===== src/rtl/spi_pkg.sv =====
// Shared SPI definitions: controller states, mode bit encoding and frame sizing.
package spi_pkg;

  typedef enum logic [2:0] {
    ST_IDLE,
    ST_SETUP,
    ST_XFER,
    ST_HOLD,
    ST_GAP
  } spi_state_e;

  // MODE is {CPOL, CPHA}
  typedef enum logic [1:0] {
    SPI_MODE0 = 2'b00,
    SPI_MODE1 = 2'b01,
    SPI_MODE2 = 2'b10,
    SPI_MODE3 = 2'b11
  } spi_mode_e;

  localparam int CPOL_BIT   = 1;
  localparam int CPHA_BIT   = 0;
  localparam int FRAME_BITS = 8;
  localparam int SCK_EDGES  = 2 * FRAME_BITS;

  function automatic logic cpol_of(input logic [1:0] mode);
    return mode[CPOL_BIT];
  endfunction

  function automatic logic cpha_of(input logic [1:0] mode);
    return mode[CPHA_BIT];
  endfunction

endpackage


===== src/rtl/spi_clk_gen.sv =====
// Half-period timer: one-cycle tick every CLK_DIV cycles while enabled, held at zero otherwise.
module spi_clk_gen #(
  parameter int CLK_DIV = 4
) (
  input  logic clk,
  input  logic rst,
  input  logic en,
  output logic tick
);

  localparam logic [7:0] DIV_M1 = 8'(CLK_DIV - 1);

  logic [7:0] cnt_q;

  always_ff @(posedge clk) begin
    if (rst || !en) begin
      cnt_q <= '0;
    end else if (cnt_q == DIV_M1) begin
      cnt_q <= '0;
    end else begin
      cnt_q <= cnt_q + 8'd1;
    end
  end

  assign tick = en && (cnt_q == DIV_M1);

endmodule


===== src/rtl/spi_master_ctrl.sv =====
// Single-byte SPI master: all four modes, SS framing with setup/hold/gap of one SCK half-period each.
module spi_master_ctrl
  import spi_pkg::*;
#(
  parameter int CLK_DIV = 4
) (
  input  logic       CLK,
  input  logic       RST,
  input  logic       START,
  input  logic [1:0] MODE,
  input  logic [7:0] TX_DATA,
  output logic [7:0] RX_DATA,
  output logic       BUSY,
  output logic       DONE,
  output logic       SCK,
  output logic       SS,
  output logic       MOSI,
  input  logic       MISO
);

  localparam logic [4:0] LAST_EDGE  = 5'(SCK_EDGES - 1);
  localparam logic [4:0] LAST_SHIFT = 5'(SCK_EDGES - 2);

  spi_state_e state_q, state_d;

  logic       tick;
  logic       gen_en;
  logic       edge_ev;
  logic       lead_edge;
  logic       sample_ev;
  logic       shift_ev;
  logic       accept;
  logic       frame_end;

  logic [1:0] mode_q;
  logic [4:0] edge_cnt_q;
  logic [7:0] tx_shift_q;
  logic [7:0] rx_shift_q;
  logic [7:0] rx_data_q;
  logic       sck_q;
  logic       ss_q;
  logic       mosi_q;
  logic       done_q;

  spi_clk_gen #(.CLK_DIV(CLK_DIV)) u_clk_gen (
    .clk  (CLK),
    .rst  (RST),
    .en   (gen_en),
    .tick (tick)
  );

  // Edge n = edge_cnt_q + 1; odd n is the leading edge. The SETUP tick is edge 1.
  always_comb begin
    gen_en    = (state_q != ST_IDLE);
    accept    = (state_q == ST_IDLE) && START;
    edge_ev   = tick && ((state_q == ST_SETUP) || (state_q == ST_XFER));
    lead_edge = ~edge_cnt_q[0];
    sample_ev = edge_ev && (lead_edge != cpha_of(mode_q));
    shift_ev  = 1'b0;
    if (edge_ev) begin
      if (cpha_of(mode_q)) begin
        shift_ev = lead_edge;
      end else begin
        shift_ev = !lead_edge && (edge_cnt_q < LAST_SHIFT);
      end
    end
    frame_end = (state_q == ST_HOLD) && tick;
  end

  always_ff @(posedge CLK) begin
    if (RST) begin
      state_q <= ST_IDLE;
    end else begin
      state_q <= state_d;
    end
  end

  always_comb begin
    state_d = state_q;
    case (state_q)
      ST_IDLE:  if (START) state_d = ST_SETUP;
      ST_SETUP: if (tick) state_d = ST_XFER;
      ST_XFER:  if (tick && (edge_cnt_q == LAST_EDGE)) state_d = ST_HOLD;
      ST_HOLD:  if (tick) state_d = ST_GAP;
      ST_GAP:   if (tick) state_d = ST_IDLE;
      default:  state_d = ST_IDLE;
    endcase
  end

  always_ff @(posedge CLK) begin
    if (RST) begin
      mode_q     <= 2'b00;
      edge_cnt_q <= '0;
      tx_shift_q <= '0;
      rx_shift_q <= '0;
      rx_data_q  <= '0;
      sck_q      <= 1'b0;
      ss_q       <= 1'b1;
      mosi_q     <= 1'b0;
      done_q     <= 1'b0;
    end else begin
      done_q <= 1'b0;
      if (accept) begin
        mode_q     <= MODE;
        sck_q      <= cpol_of(MODE);
        ss_q       <= 1'b0;
        edge_cnt_q <= '0;
        rx_shift_q <= '0;
        // CPHA=0 must present the MSB before the first edge; CPHA=1 shifts it out on edge 1
        if (cpha_of(MODE)) begin
          mosi_q     <= 1'b0;
          tx_shift_q <= TX_DATA;
        end else begin
          mosi_q     <= TX_DATA[7];
          tx_shift_q <= {TX_DATA[6:0], 1'b0};
        end
      end
      if (edge_ev) begin
        sck_q      <= ~sck_q;
        edge_cnt_q <= edge_cnt_q + 5'd1;
      end
      if (sample_ev) begin
        rx_shift_q <= {rx_shift_q[6:0], MISO};
      end
      if (shift_ev) begin
        mosi_q     <= tx_shift_q[7];
        tx_shift_q <= {tx_shift_q[6:0], 1'b0};
      end
      if (frame_end) begin
        ss_q      <= 1'b1;
        mosi_q    <= 1'b0;
        rx_data_q <= rx_shift_q;
        done_q    <= 1'b1;
      end
    end
  end

  assign RX_DATA = rx_data_q;
  assign BUSY    = (state_q != ST_IDLE);
  assign DONE    = done_q;
  assign SCK     = sck_q;
  assign SS      = ss_q;
  assign MOSI    = mosi_q;

endmodule


===== config.mk =====
export PLATFORM = ihp-sg13g2
export DESIGN_NAME = spi_master_ctrl
export DESIGN_NICKNAME = d
export VERILOG_FILES = /design/src/rtl/spi_pkg.sv /design/src/rtl/spi_clk_gen.sv /design/src/rtl/spi_master_ctrl.sv
export SDC_FILE = /design/constraint.sdc
export NUM_CORES = 1
export LEC_CHECK = 0
export BUFFER_PORTS_ARGS = -buffer_cell sg13g2_buf_2
export CAP_MARGIN = 20
export CORE_ASPECT_RATIO = 1.75
export CORE_MARGIN = 30
export CORE_UTILIZATION = 55
export DETAILED_ROUTE_END_ITERATION = 6
export GPL_TIMING_DRIVEN = 0
export HOLD_SLACK_MARGIN = 0.03
export PLACE_DENSITY = 0.77
export SLEW_MARGIN = 20
export SYNTH_ARGS = -nofsm -noshare
export SYNTH_HDL_FRONTEND = slang
export SYNTH_HIERARCHICAL = 1
export SYNTH_SLANG_ARGS = --single-unit

===== constraint.sdc =====
create_clock -name CLK -period 1.9 [get_ports CLK]
set_clock_uncertainty 0.15 [all_clocks]
set_input_delay 0.095 -clock CLK [delete_from_list [all_inputs] [get_ports CLK]]
set_output_delay 0.095 -clock CLK [all_outputs]
set_load 0.005 [all_outputs]

# Word-level counts from Yosys, hierarchy flattened
# Cells that the tools add are included.
# totals
ff_bits	45
latch_bits	0
mem_bits_rw	0
mem_bits_ro	0
in_bits	14
out_inout_bits	13
elab_cells	69
mem_count	0
# classes
n_addsub	2
mul	0
div	0
n_lt_le_gt_ge	1
eq_ne	12
n_shift	0
n_mux	21
bitwise_logic	2
reduce_logical	19
# ops
op	n
2-to-1 mux 8 bit	5
2-to-1 mux 3 bit	5
one-hot mux 3 bit (5 select lines)	1
2-to-1 mux 5 bit	2
adder 8 x 1 -> 8 bit (second input constant)	1
equality test 8 x 2 -> 1 bit (second input constant)	1
2-to-1 mux 1 bit	8
!= test 2 bit (second input constant)	4
logical AND 1 bit	7
equality test 3 x 2 -> 1 bit (second input constant)	2
nonzero test 2 bit	3
OR reduction 2 bit	3
adder 5 x 1 -> 5 bit (second input constant)	1
equality test 5 x 4 -> 1 bit (second input constant)	1
less-than comparator 5 x 4 -> 1 bit (second input constant)	1
AND reduction 5 bit	1
equality test 3 x 1 -> 1 bit (second input constant)	1
equality test 3 bit (second input constant)	1
logical NOT 3 bit	1
nonzero test 3 bit	1
logical OR 1 bit	2
!= test 2 x 1 -> 1 bit (second input constant)	1
NOT 1 bit	2
logical NOT 1 bit	1
!= test 1 bit	1

# Longest topological paths before layout
# Gate-level depths: netlist of the first run.
# logic_depth
ltp_word	5
ltp_mapped	10
depth_no_buf	8

# Cells and area by module
# Netlist of the first run, hierarchy kept.
# modules_own_cells
mod	instances	cells_per_inst	area_per_inst_um2	seq_area_each_um2
spi_master_ctrl	1	210	3534.1	1812.6
spi_clk_gen	1	40	723.9	391.9

# Worst setup path before layout of the first run
# OpenSTA, ideal clock, no wires.
# synth_path
path_type	register to register
start	reg u_clk_gen.cnt_q[4]
end	reg rx_shift_q[2]
setup_time_ns	0.127
arrival_ns	1.401
required_time_ns	1.623
slack_ns	0.222
path_stages_with_launch	11
n_path_buf	2
synth_period_minus_slack_ns	1.678
path_cell_list	dfrbpq_1 > nor4_1 > and4_1 > and2_1 > nor2b_2 > and2_1 > buf_8 > and3_1 > buf_8 > nand2_2 > a21oi_2
# synth_via
elab_chain_len	5
word_cells_on_any_way	6
cone_classes	eq/ne (1); mux (1); reduce/logical (4)
# synth_lines
element	line	source
from (decl)	spi_clk_gen.sv:13	logic [7:0] cnt_q;
from (signal assigned)	spi_clk_gen.sv:21	cnt_q <= cnt_q + 8'd1;
equality test 8 x 2 -> 1 bit (*)	spi_clk_gen.sv:25	assign tick = en && (cnt_q == DIV_M1);
logical AND 1 bit (*)	spi_clk_gen.sv:25	
net tick	spi_master_ctrl.sv:26	logic tick;
logical AND 1 bit (*)	spi_master_ctrl.sv:56	edge_ev = tick && ((state_q == ST_SETUP) || (state_q == ST_XFER));
logical AND 1 bit (*)	spi_master_ctrl.sv:58	sample_ev = edge_ev && (lead_edge != cpha_of(mode_q));
2-to-1 mux 8 bit or nonzero test 2 bit (tied branches)	--	
to (signal assigned)	spi_master_ctrl.sv:123	rx_shift_q <= {rx_shift_q[6:0], MISO};
to (decl)	spi_master_ctrl.sv:38	logic [7:0] rx_shift_q;
# The timed path passes the listed nets; every way through them passes the cells marked *.
# A chain may end at the register's enable or synchronous reset.

# Worst setup path after layout of the first run
# layout_path
start	reg u_clk_gen.cnt_q[3]
end	reg tx_shift_q[6]
# layout_via
elab_chain_len	5
word_cells_on_any_way	6
cone_classes	eq/ne (1); mux (2); reduce/logical (3)
# layout_lines
element	line	source
equality test 8 x 2 -> 1 bit (*)	spi_clk_gen.sv:25	
logical AND 1 bit (*)	spi_clk_gen.sv:25	
net tick	spi_master_ctrl.sv:26	
logical AND 1 bit (*)	spi_master_ctrl.sv:56	
2-to-1 mux 1 bit (*)	spi_master_ctrl.sv:60	if (edge_ev) begin
2-to-1 mux 8 bit or nonzero test 2 bit (tied branches)	--	
to (signal assigned)	spi_master_ctrl.sv:115	tx_shift_q <= {TX_DATA[6:0], 1'b0};
to (signal assigned)	spi_master_ctrl.sv:127	tx_shift_q <= {tx_shift_q[6:0], 1'b0};
to (decl)	spi_master_ctrl.sv:37	logic [7:0] tx_shift_q;
# Marks and branches as above.

==> results of run 1 <==
==> sequential cells by signal (all words and copies together) (netlist names) <==
register         cells
SS                   1
mode_q               1
state_q              3
rx_shift_q           8
RX_DATA              8
u_clk_gen/cnt_q      8
SCK                  1
tx_shift_q           8
edge_cnt_q           5
MOSI                 1
DONE                 1
==> synthesized netlist by cell type (all sizes together) <==
master  instances
xnor2           2
xor2            4
a22oi          10
inv             6
o21ai           5
nand4           3
mux2            7
nand2          36
and2            9
a221oi          3
and3            4
nor2b           2
nand3b          3
a21o            2
nor3            5
nand2b          6
nor2           15
tiehi           2
dfrbpq         45
buf            15
and4            2
nor4            2
or3             3
a21oi          35
nand3          24
==> metrics by stage <==
step                instances  setup TNS (ns)  cell area (um^2)  utilization (%)  hold slack (ns)
finish                    352               0              5170             68.9           0.0551
global route              352               0              5170             68.9           0.0407
CTS                       349               0              5140             68.5           0.0392
detailed placement        330           -1.52              4880             65.0            0.122
global placement          318               0              4800             63.9            0.115
floorplan                 293               0              4570                -           0.0442
==> worst max-delay path: stages (launching register included) <==
cell,delay [ns]
dfrbpq_2,0.21
nor4_2,0.20
and4_1,0.19
and2_2,0.12
nor2b_2,0.14
and2_1,0.13
buf_8,0.09
buf_8,0.07
buf_2,0.11
and2_1,0.12
a22oi_1,0.06
a21oi_1,0.09
==> layer usage <==
layer / GRT usage (%) / routed length, um
Metal2: 14.8 / 4630
Metal5: 0 / 0
Metal3: 6.83 / 3130
Metal4: 0.206 / 380
==> worst max-delay path by stage <==
stage                       startpoint       endpoint  depth (start not counted)
finish              u_clk_gen/cnt_q[3]  tx_shift_q[6]                         11
global route        u_clk_gen/cnt_q[3]  tx_shift_q[5]                         11
CTS                 u_clk_gen/cnt_q[4]  tx_shift_q[6]                         11
detailed placement  u_clk_gen/cnt_q[4]  tx_shift_q[6]                         11
global placement    u_clk_gen/cnt_q[4]  rx_shift_q[2]                         10
floorplan           u_clk_gen/cnt_q[4]  rx_shift_q[2]                         10
==> layout by cell type, fill, tap and decap left out, drive strengths merged <==
master,n
nand4,3
a22oi,10
mux2,7
a21oi,35
nand2,36
a221oi,3
inv,9
tiehi,45
nor2,15
a21o,2
dfrbpq,45
nand3b,3
and3,4
and2,9
and4,2
nand2b,6
xor2,4
nor4,2
dlygate4sd3,5
o21ai,5
nor3,5
buf,66
nand3,24
xnor2,2
nor2b,2
or3,3
==> power breakdown <==
| part | switching, mW | total, mW | internal [mW] |
|---|---|---|---|
| registers | 0.00913 | 1.31 | 1.30 |
| clock network | 0.204 | 0.382 | 0.179 |
| logic | 0.0629 | 0.107 | 0.0439 |
| total | 0.276 | 1.80 | 1.52 |
==> timing repair <==
item / CTS / global route
setup endpoints to repair: 28 / 18
resized for setup: 4 / 4
hold buffers: 5 / 0
setup buffers: 2 / 3
endpoints found under the hold margin: 5 / 0
pin swaps: 0 / 3
==> final cells by class <==
type / count / share of cell area (%)
Multi-Input combinational cell: 182 / 35.8
Sequential cell: 45 / 42.7
Clock inverter: 3 / 0.316
Timing Repair Buffer: 47 / 8.45
Tie cell: 45 / 6.31
Inverter: 6 / 0.631
Buffer: 15 / 3.26
Clock buffer: 9 / 2.53
==> cell families after synthesis <==
| kind of cell | count (synthesis) |
|---|---|
| flip-flops | 45 |
| AND/OR/NAND/NOR | 114 |
| other | 2 |
| XOR/XNOR | 6 |
| AO/OA/AOI/OAI | 55 |
| multiplexers | 7 |
| buffers and inverters | 21 |
==> results.py, run 1 <==
metrics = {
    "grt": {
        "grt_overflow": 0,
        "grt_pass1_wl_mm": 12.8,
        "gr-usage-all-layers_pct": 5.23,
        "grt_pass1_vias": 1966,
        "antenna_found_initial": 0,
        "grt_start_max_net_pins": 9,
    },
    "critical_path": {
        "r2r_start": "u_clk_gen/cnt_q[3]",
        "critPathRequiredTime_ns": 1.85,
        "r2r_slack_ns": 0.09,
        "r2r_cells": 11,
        "critPathMaxFanout": 8,
        "crit_path_end_kind": "flop",
        "r2r-end": "tx_shift_q[6]",
        "critPathArrivalTime_ns": 1.76,
        "start_kind": "flop",
        "critPathKind": "reg -> reg",
    },
    "floorplanning": {
        "dieHeight_um": 176,
        "die_area_um2": 22300,
        "io_pins": 27,
        "tapCellCount": 0,
        "core_area_um2": 7510,
        "initial_core_util_pct": 56.7,
        "rows": 30,
        "die-width_um": 127,
    },
    "hold_path": {
        "holdPathEnd": "tx_shift_q[1]",
        "hold_path_depth": 4,
        "hp-class": "in -> reg",
        "hp-start": "TX_DATA[1]",
    },
    "clocking": {
        "htreeDepth": 3,
        "cts_sinks": 45,
        "clkLatencyLatePin_ns": 0.23,
        "root_buffer": "buf_4",
        "cts_tree": "built",
        "path_clk_slew_ns": 0.05,
        "clock_path_buffers": 2,
        "cts_made_buffers": 9,
    },
    "logic_synthesis": {
        "ys_warn_count": 4,
        "synth_area_leader_cell": "dfrbpq_1",
        "ys_ff_latch": 45,
        "yosys.area_share.simple_pct": 24.4,
        "synth_cell_type_count": 33,
        "postSynthAreaPerCell_um2": 17.0,
        "muxShareOfSynthArea_pct": 2.98,
        "netlist_instances": 250,
        "yosysSeqAreaShare_pct": 51.8,
        "synth_comb_area_leader": "simple AND/OR/NAND/NOR gates",
        "syn-cell-area_um2": 4260,
        "synth-compound-area-share_pct": 13.7,
        "yosys.area_share.xor_xnor_pct": 2.05,
        "synth_top_cells_by_area": "dfrbpq_1 (52%), a21oi_1 (5.8%), nand3_1 (5.1%)",
        "synth_top_area_share_pct": 51.8,
    },
    "final_layout": {
        "multi_input_area_um2": 1850,
        "area_growth_pct": 21.5,
        "num_antenna_cells": 0,
        "ff_latch_area_um2": 2210,
        "fillers": 393,
        "finalNetCount": 365,
        "drive_above_1_share_pct": 19.0,
    },
    "sta": {
        "finalSetupViolations": 0,
        "fmax_ghz": 0.554,
        "drv_fanout": 0,
        "tightest_slew_ns": 0.297,
        "finalCritPeriodShare_pct": 95.1,
        "worst_slack_ns": 0.0940,
        "layout_min_cycle_time_ns": 1.81,
        "rsz0062_at_grt": "false",
        "final_max_slew_viol_count": 0,
        "hold_violations": 0,
        "slew_headroom_pct": 88.2,
    },
    "placed_design": {
        "io_buffer_count": 25,
        "gp_congestion": 0.500,
        "post-dp-hpwl_mm": 6.21,
        "post-place-ws_ns": -0.177,
    },
    "power_and_ir_drop": {
        "p_total_mw": 1.80,
        "ir_drop_uv": 2410,
        "p_leak_nw": 166,
        "power_density_nw_per_um2": 348,
    },
    "route": {
        "initialDrtViolationCount": 115,
        "routedWlPerCell_um": 23.1,
        "dr.pass1.iters": 4,
        "wl_mm": 8.14,
        "remaining_drc_errors": 0,
        "vias": 2007,
        "via_per_inst": 5.70,
        "ant_nets": 0,
    },
    "outcome": {
        "outcome": "complete, no violations",
    },
    "flow_run": {
        "maxCapViolCount": 0,
    },
}
Note: power is estimated with default switching activity, not from simulation.
==> run 2: changes to the inputs <==
--- a/config.mk
+++ b/config.mk
@@ -5,6 +5,7 @@
 export SDC_FILE = /design/constraint.sdc
 export NUM_CORES = 1
 export LEC_CHECK = 0
+export ABC_AREA = 1
 export BUFFER_PORTS_ARGS = -buffer_cell sg13g2_buf_2
 export CAP_MARGIN = 20
 export CORE_ASPECT_RATIO = 1.75
@@ -13,7 +14,7 @@
 export DETAILED_ROUTE_END_ITERATION = 6
 export GPL_TIMING_DRIVEN = 0
 export HOLD_SLACK_MARGIN = 0.03
-export PLACE_DENSITY = 0.77
+export PLACE_DENSITY = 0.78
 export SLEW_MARGIN = 20
 export SYNTH_ARGS = -nofsm -noshare
 export SYNTH_HDL_FRONTEND = slang
==> run 2 against run 1 <==
Flip-flop and latch count stayed put. Cell count up 8.5%. Cell area fell by 1.5%. Worst hold slack improved by 0.022 ns. Combinational power is 35% higher. First-iteration DRC count up 4.3%. Fmax grew 5.3%. Clock power about the same. Non-clock buffer count is 13 lower. Global-route usage shrank 0.46 points. Critical path type unchanged. Critical endpoint is now rx_shift_q[1]. Highest routed layer unchanged.
==> results.py, run 2 <==
metrics = {
    "outcome": {
        "outcome": "complete, no violations",
    },
    "grt": {
        "grt_start_max_net_pins": 9,
        "antenna_found_initial": 0,
        "gr-usage-all-layers_pct": 4.77,
        "grt_pass1_wl_mm": 11.8,
        "grt_pass1_vias": 1969,
        "grt_overflow": 0,
    },
    "sta": {
        "whs_ns": 0.0774,
        "fmax_ghz": 0.583,
        "hold_violations": 0,
        "tightest_slew_ns": 0.203,
        "setup_tns_ns": 0,
        "final_max_slew_viol_count": 0,
        "drv_fanout": 0,
        "rsz0062_at_grt": "false",
        "slew_headroom_pct": 91.9,
        "finalSetupViolations": 0,
        "layout_min_cycle_time_ns": 1.72,
        "worst_slack_ns": 0.185,
        "finalCritPeriodShare_pct": 90.3,
    },
    "critical_path": {
        "critical_path.cell_chain": "nand2_1 -> inv_1 -> nand2_1 -> nor4_2 -> inv_1 -> nor2_1 -> inv_1 -> a21oi_2 -> buf_4 -> nand2_2 -> buf_1 -> inv_4 -> nand2_1 -> a21oi_1",
        "cp_top_family": "buffers and inverters",
        "critPathArrivalTime_ns": 1.66,
        "r2r-end": "rx_shift_q[1]",
        "slowest_delay_ns": 0.21,
        "r2r_cells": 14,
        "critPathRequiredTime_ns": 1.85,
        "critPathKind": "reg -> reg",
        "critPathMaxFanout": 8,
        "crit_path_end_kind": "flop",
        "critPathSlowestCell": "dfrbpq_1",
        "r2r_start": "u_clk_gen/cnt_q[0]",
        "crit_buf_inv": 6,
        "start_kind": "flop",
        "r2r_slack_ns": 0.18,
    },
    "clocking": {
        "root_buffer": "buf_4",
        "clock_path_buffers": 2,
        "path_clk_slew_ns": 0.05,
        "htreeDepth": 3,
        "cts_setup_buffers": 0,
        "cts_tree": "built",
        "cts_made_buffers": 9,
        "cts_sinks": 45,
        "clkLatencyLatePin_ns": 0.23,
    },
    "route": {
        "ant_nets": 0,
        "via_per_inst": 5.16,
        "dr.pass1.iters": 4,
        "vias": 1970,
        "remaining_drc_errors": 0,
        "routedWlPerCell_um": 18.7,
        "wl_mm": 7.13,
        "initialDrtViolationCount": 120,
    },
    "hold_path": {
        "hp-class": "in -> reg",
        "hp-start": "TX_DATA[5]",
        "hold_path_depth": 7,
        "holdPathEnd": "tx_shift_q[6]",
    },
    "logic_synthesis": {
        "ys_warn_count": 4,
        "yosysSeqAreaShare_pct": 52.2,
        "postSynthAreaPerCell_um2": 14.8,
        "yosysMostFrequentCell": "nand2_1",
        "netlist_instances": 285,
        "ys_ff_latch": 45,
        "synth_commonest_cells": "nand2_1 (53), dfrbpq_1 (45), inv_1 (28), nor2_1 (27), nand3_1 (26)",
        "synth_top_cells_by_area": "dfrbpq_1 (52%), nand2_1 (9.1%), nand3_1 (5.6%)",
        "synth_top_area_share_pct": 52.2,
        "synth_cell_type_count": 28,
        "synth_flop_cell": "dfrbpq_1",
        "synth_area_leader_cell": "dfrbpq_1",
        "syn-cell-area_um2": 4230,
    },
    "floorplanning": {
        "rows": 30,
        "die-width_um": 126,
        "initial_core_util_pct": 56.7,
        "dieHeight_um": 176,
        "tapCellCount": 0,
        "die_area_um2": 22200,
        "core_area_um2": 7460,
        "io_pins": 27,
    },
    "final_layout": {
        "layout_common_cells": "nand2_1 (53), dfrbpq_1 (45), tiehi (45)",
        "drive_above_1_share_pct": 14.4,
        "area_growth_pct": 20.6,
        "num_antenna_cells": 0,
        "final_common_cell": "nand2_1",
        "finalNetCount": 395,
        "fillers": 409,
        "final_cells": 382,
    },
    "placed_design": {
        "gp_congestion": 0.503,
        "place_inst": 365,
        "post-place-ws_ns": 0.0146,
        "post-dp-hpwl_mm": 5.58,
        "io_buffer_count": 25,
    },
    "power_and_ir_drop": {
        "power_density_nw_per_um2": 363,
        "ir_drop_uv": 6530,
        "p_total_mw": 1.85,
        "p_leak_nw": 164,
    },
    "flow_run": {
        "maxCapViolCount": 0,
    },
}
==> run 2: cell types whose count changed after synthesis, moves of 12 or more <==
cell     change
nand2_1     +25
nor2b_1     +15
inv_1       +22
o21ai_1     +12
nor2_1      +12
==> run 2: cell type report <==
cell class	instances	area, um^2	share of cell area [%]
clock buffer	9	131	2.56
timing repair buffer	42	410	8.05
clock inverter	3	16.3	0.321
sequential	45	2200	43.3
buffer	7	56.2	1.10
multi-input combinational	200	1770	34.8
tie	45	327	6.41
inverter	31	178	3.49
==> run 2: cell families after synthesis <==
family | Yosys count | share of synthesized area (%)
XOR/XNOR | 4 | 1.37
flip-flops | 45 | 52.2
AO/OA/AOI/OAI | 44 | 9.87
multiplexers | 1 | 0.429
other | 2 | 0.343
AND/OR/NAND/NOR | 151 | 30.3
buffers and inverters | 38 | 5.54
==> run 2: per-layer routing <==
layer	GRT usage, %	routed length (um)	vias to the layer above
Metal1	-	-	1097
Metal2	13.9	4380	849
Metal3	6.05	2610	24
Metal4	0	139	0
Metal5	0	0	-
==> run 2: how the worst max path moves through the flow <==
stage	startpoint	to	slack, ns	cells past startpoint
floorplan	u_clk_gen/cnt_q[0]	tx_shift_q[4]	0.50	13
CTS	u_clk_gen/cnt_q[0]	tx_shift_q[5]	0.06	15
detailed placement	u_clk_gen/cnt_q[0]	tx_shift_q[5]	0.01	15
global route	u_clk_gen/cnt_q[0]	rx_shift_q[7]	0.01	14
finish	u_clk_gen/cnt_q[0]	rx_shift_q[1]	0.18	14
global placement	u_clk_gen/cnt_q[0]	tx_shift_q[5]	0.22	13
==> run 2: repair_timing <==
item / in CTS / in global routing
cloned: 0 / 0
hold buffers: 5 / 0
endpoints found under the setup margin: 1 / 9
endpoints found under the hold margin: 9 / 0
gates resized for setup: 1 / 3
==> run 2: metrics by stage <==
step	area, um^2	util (%)
after floorplan	4540	-
after global placement	4760	63.9
after detailed placement	4850	65.1
after CTS	5080	68.2
after global routing	5090	68.3
final	5090	68.3
==> run 2: power breakdown <==
group / switching, mW / total [mW] / internal (mW)
registers: 0.0115 / 1.32 / 1.31
logic: 0.0847 / 0.144 / 0.0597
clock network: 0.205 / 0.384 / 0.179
total: 0.301 / 1.85 / 1.55
==> run 2: worst reg2reg max path: cells and delay by family (launching register included) <==
family | cells | stage delay, ns
buf+inv | 6 | 0.58
simple gates | 6 | 0.45
flops | 1 | 0.21
compound gates | 2 | 0.18
==> run 3: changes to the inputs <==
--- a/config.mk
+++ b/config.mk
@@ -8,13 +8,13 @@
 export ABC_AREA = 1
 export BUFFER_PORTS_ARGS = -buffer_cell sg13g2_buf_2
 export CAP_MARGIN = 20
-export CORE_ASPECT_RATIO = 1.75
 export CORE_MARGIN = 30
 export CORE_UTILIZATION = 55
 export DETAILED_ROUTE_END_ITERATION = 6
 export GPL_TIMING_DRIVEN = 0
 export HOLD_SLACK_MARGIN = 0.03
 export PLACE_DENSITY = 0.78
+export RECOVER_POWER = 50
 export SLEW_MARGIN = 20
 export SYNTH_ARGS = -nofsm -noshare
 export SYNTH_HDL_FRONTEND = slang
==> run 3 against run 2 <==
Critical path depth increased by 1. Cell area decreased by 0.61%. Non-clock buffer count increased by 1. Die area decreased by 1.9%. Worst hold slack improved by 0.016 ns. Clock power about the same. Fmax increased by 0.78%.
==> results.py, run 3 (same netlist as run 2, synthesis figures left out) <==
metrics = {
    "outcome": {
        "outcome": "complete, no violations",
    },
    "route": {
        "initialDrtViolationCount": 129,
        "wl_metal3_mm": 2.75,
        "wl_metal4_um": 147,
        "ant_nets": 0,
        "routedWlPerCell_um": 17.9,
        "remaining_drc_errors": 0,
        "top_layer_used": "Metal5",
        "wl_mm": 6.84,
        "wl_metal2_mm": 3.92,
        "via_per_inst": 5.10,
        "vias": 1952,
        "dr.pass1.iters": 4,
    },
    "grt": {
        "grt_start_max_net_pins": 9,
        "gr-usage-all-layers_pct": 4.47,
        "grt_pass1_wl_mm": 11.1,
        "grt_pass1_vias": 1910,
        "grt_overflow": 0,
        "antenna_found_initial": 0,
    },
    "critical_path": {
        "critPathKind": "reg -> reg",
        "r2r_cells": 15,
        "start_kind": "flop",
        "r2r_start": "u_clk_gen/cnt_q[0]",
        "critPathMaxFanout": 8,
        "r2r-end": "tx_shift_q[5]",
        "critPathArrivalTime_ns": 1.65,
        "critPathRequiredTime_ns": 1.85,
        "r2r_slack_ns": 0.20,
        "crit_path_end_kind": "flop",
    },
    "hold_path": {
        "hp-start": "TX_DATA[5]",
        "hp-class": "in -> reg",
        "holdPathEnd": "tx_shift_q[6]",
        "hold_path_depth": 7,
    },
    "sta": {
        "slew_headroom_pct": 90.5,
        "drv_fanout": 0,
        "rsz0062_at_grt": "false",
        "finalSetupViolations": 0,
        "layout_min_cycle_time_ns": 1.70,
        "tightest_slew_ns": 0.239,
        "final_max_slew_viol_count": 0,
        "finalCritPeriodShare_pct": 89.6,
        "fmax_ghz": 0.588,
        "setup_tns_ns": 0,
        "hold_violations": 0,
    },
    "final_layout": {
        "fillers": 412,
        "design_area_um2": 5060,
        "num_antenna_cells": 0,
        "finalNetCount": 396,
        "ff_latch_area_um2": 2200,
        "area_growth_pct": 19.8,
        "drive_above_1_share_pct": 9.92,
        "multi_input_area_um2": 1750,
        "layout_common_cells": "nand2_1 (53), dfrbpq_1 (45), tiehi (45)",
        "final_common_cell": "nand2_1",
    },
    "floorplanning": {
        "dieHeight_um": 148,
        "core_area_um2": 7600,
        "io_pins": 27,
        "rows": 23,
        "tapCellCount": 0,
        "initial_core_util_pct": 55.6,
        "die_area_um2": 21800,
        "die-width_um": 148,
    },
    "placed_design": {
        "io_buffer_count": 25,
        "gp_congestion": 0.514,
        "post-dp-hpwl_mm": 5.43,
        "post_dp_cell_area_um2": 4850,
    },
    "clocking": {
        "root_buffer": "buf_4",
        "path_clk_slew_ns": 0.04,
        "cts_tree": "built",
        "htreeDepth": 3,
        "clkLatencyLatePin_ns": 0.23,
        "cts_made_buffers": 9,
        "cts_sinks": 45,
        "clock_path_buffers": 2,
    },
    "power_and_ir_drop": {
        "p_leak_nw": 173,
        "power_density_nw_per_um2": 363,
        "ir_drop_uv": 2970,
    },
    "flow_run": {
        "maxCapViolCount": 0,
    },
}
run 3: metal layers:
metal / up-vias / track usage, %
Metal5: - / 0
Metal4: 2 / 0
Metal3: 30 / 6.92
Metal2: 822 / 11.4
Metal1: 1098 / -
run 3: worst max-delay path by stage:
stage | from | to | slack (ns) | cells past startpoint
2_1_floorplan | u_clk_gen/cnt_q[0] | tx_shift_q[4] | 0.50 | 13
3_3_place_gp | u_clk_gen/cnt_q[0] | tx_shift_q[4] | 0.24 | 13
3_5_place_dp | u_clk_gen/cnt_q[0] | tx_shift_q[5] | 0.007 | 15
4_1_cts | u_clk_gen/cnt_q[0] | tx_shift_q[5] | 0.07 | 15
5_1_grt | u_clk_gen/cnt_q[0] | tx_shift_q[5] | 0.02 | 15
6_report | u_clk_gen/cnt_q[0] | tx_shift_q[5] | 0.20 | 15
run 3: what timing repair did:
action | CTS | global route
hold buffers | 5 | 0
setup buffers | 0 | 1
endpoints found under the hold margin | 10 | 0
gates resized for setup | 1 | 4
setup endpoints to repair | 2 | 7
pin swaps | 0 | 1
run 3: power by group:
group          total, mW  switching, mW  internal, mW
clock              0.381          0.202         0.179
sequential          1.32         0.0111          1.31
combinational      0.139         0.0815        0.0574
total               1.84          0.295          1.55
run 3: area by class of cell:
cell class	instances	share of cell area (%)
multi-input cells	200	34.6
flip-flops and latches	45	43.5
plain buffers	7	1.11
repair buffers	43	7.85
clock buffers	9	2.58
clock inverters	3	0.322
tie cells	45	6.45
inverters	31	3.51
run 3: worst max-delay path, cell delays in order, from the launching register on:
cell	delay, ns
dfrbpq_1	0.22
nand2_1	0.08
inv_1	0.06
nand2_1	0.09
nor4_2	0.15
inv_1	0.05
nor2_1	0.07
inv_2	0.06
a21oi_2	0.10
buf_8	0.11
buf_2	0.08
buf_2	0.12
nand3_1	0.08
nand2_1	0.05
nor2_1	0.04
nor2b_1	0.05
run 3: stage by stage:
step | total power [mW] | hold WS [ns] | setup WS (ns) | std cells | utilization (%)
2_1_floorplan | 1.43 | 0.00644 | 0.501 | 328 | -
3_3_place_gp | 1.47 | 0.0849 | 0.237 | 353 | 62.7
3_5_place_dp | 1.47 | 0.0903 | 0.00738 | 365 | 63.9
4_1_cts | 1.86 | 0.0795 | 0.0694 | 382 | 66.9
5_1_grt | 1.91 | 0.0837 | 0.0202 | 383 | 66.7
6_report | 1.84 | 0.0929 | 0.198 | 383 | 66.7
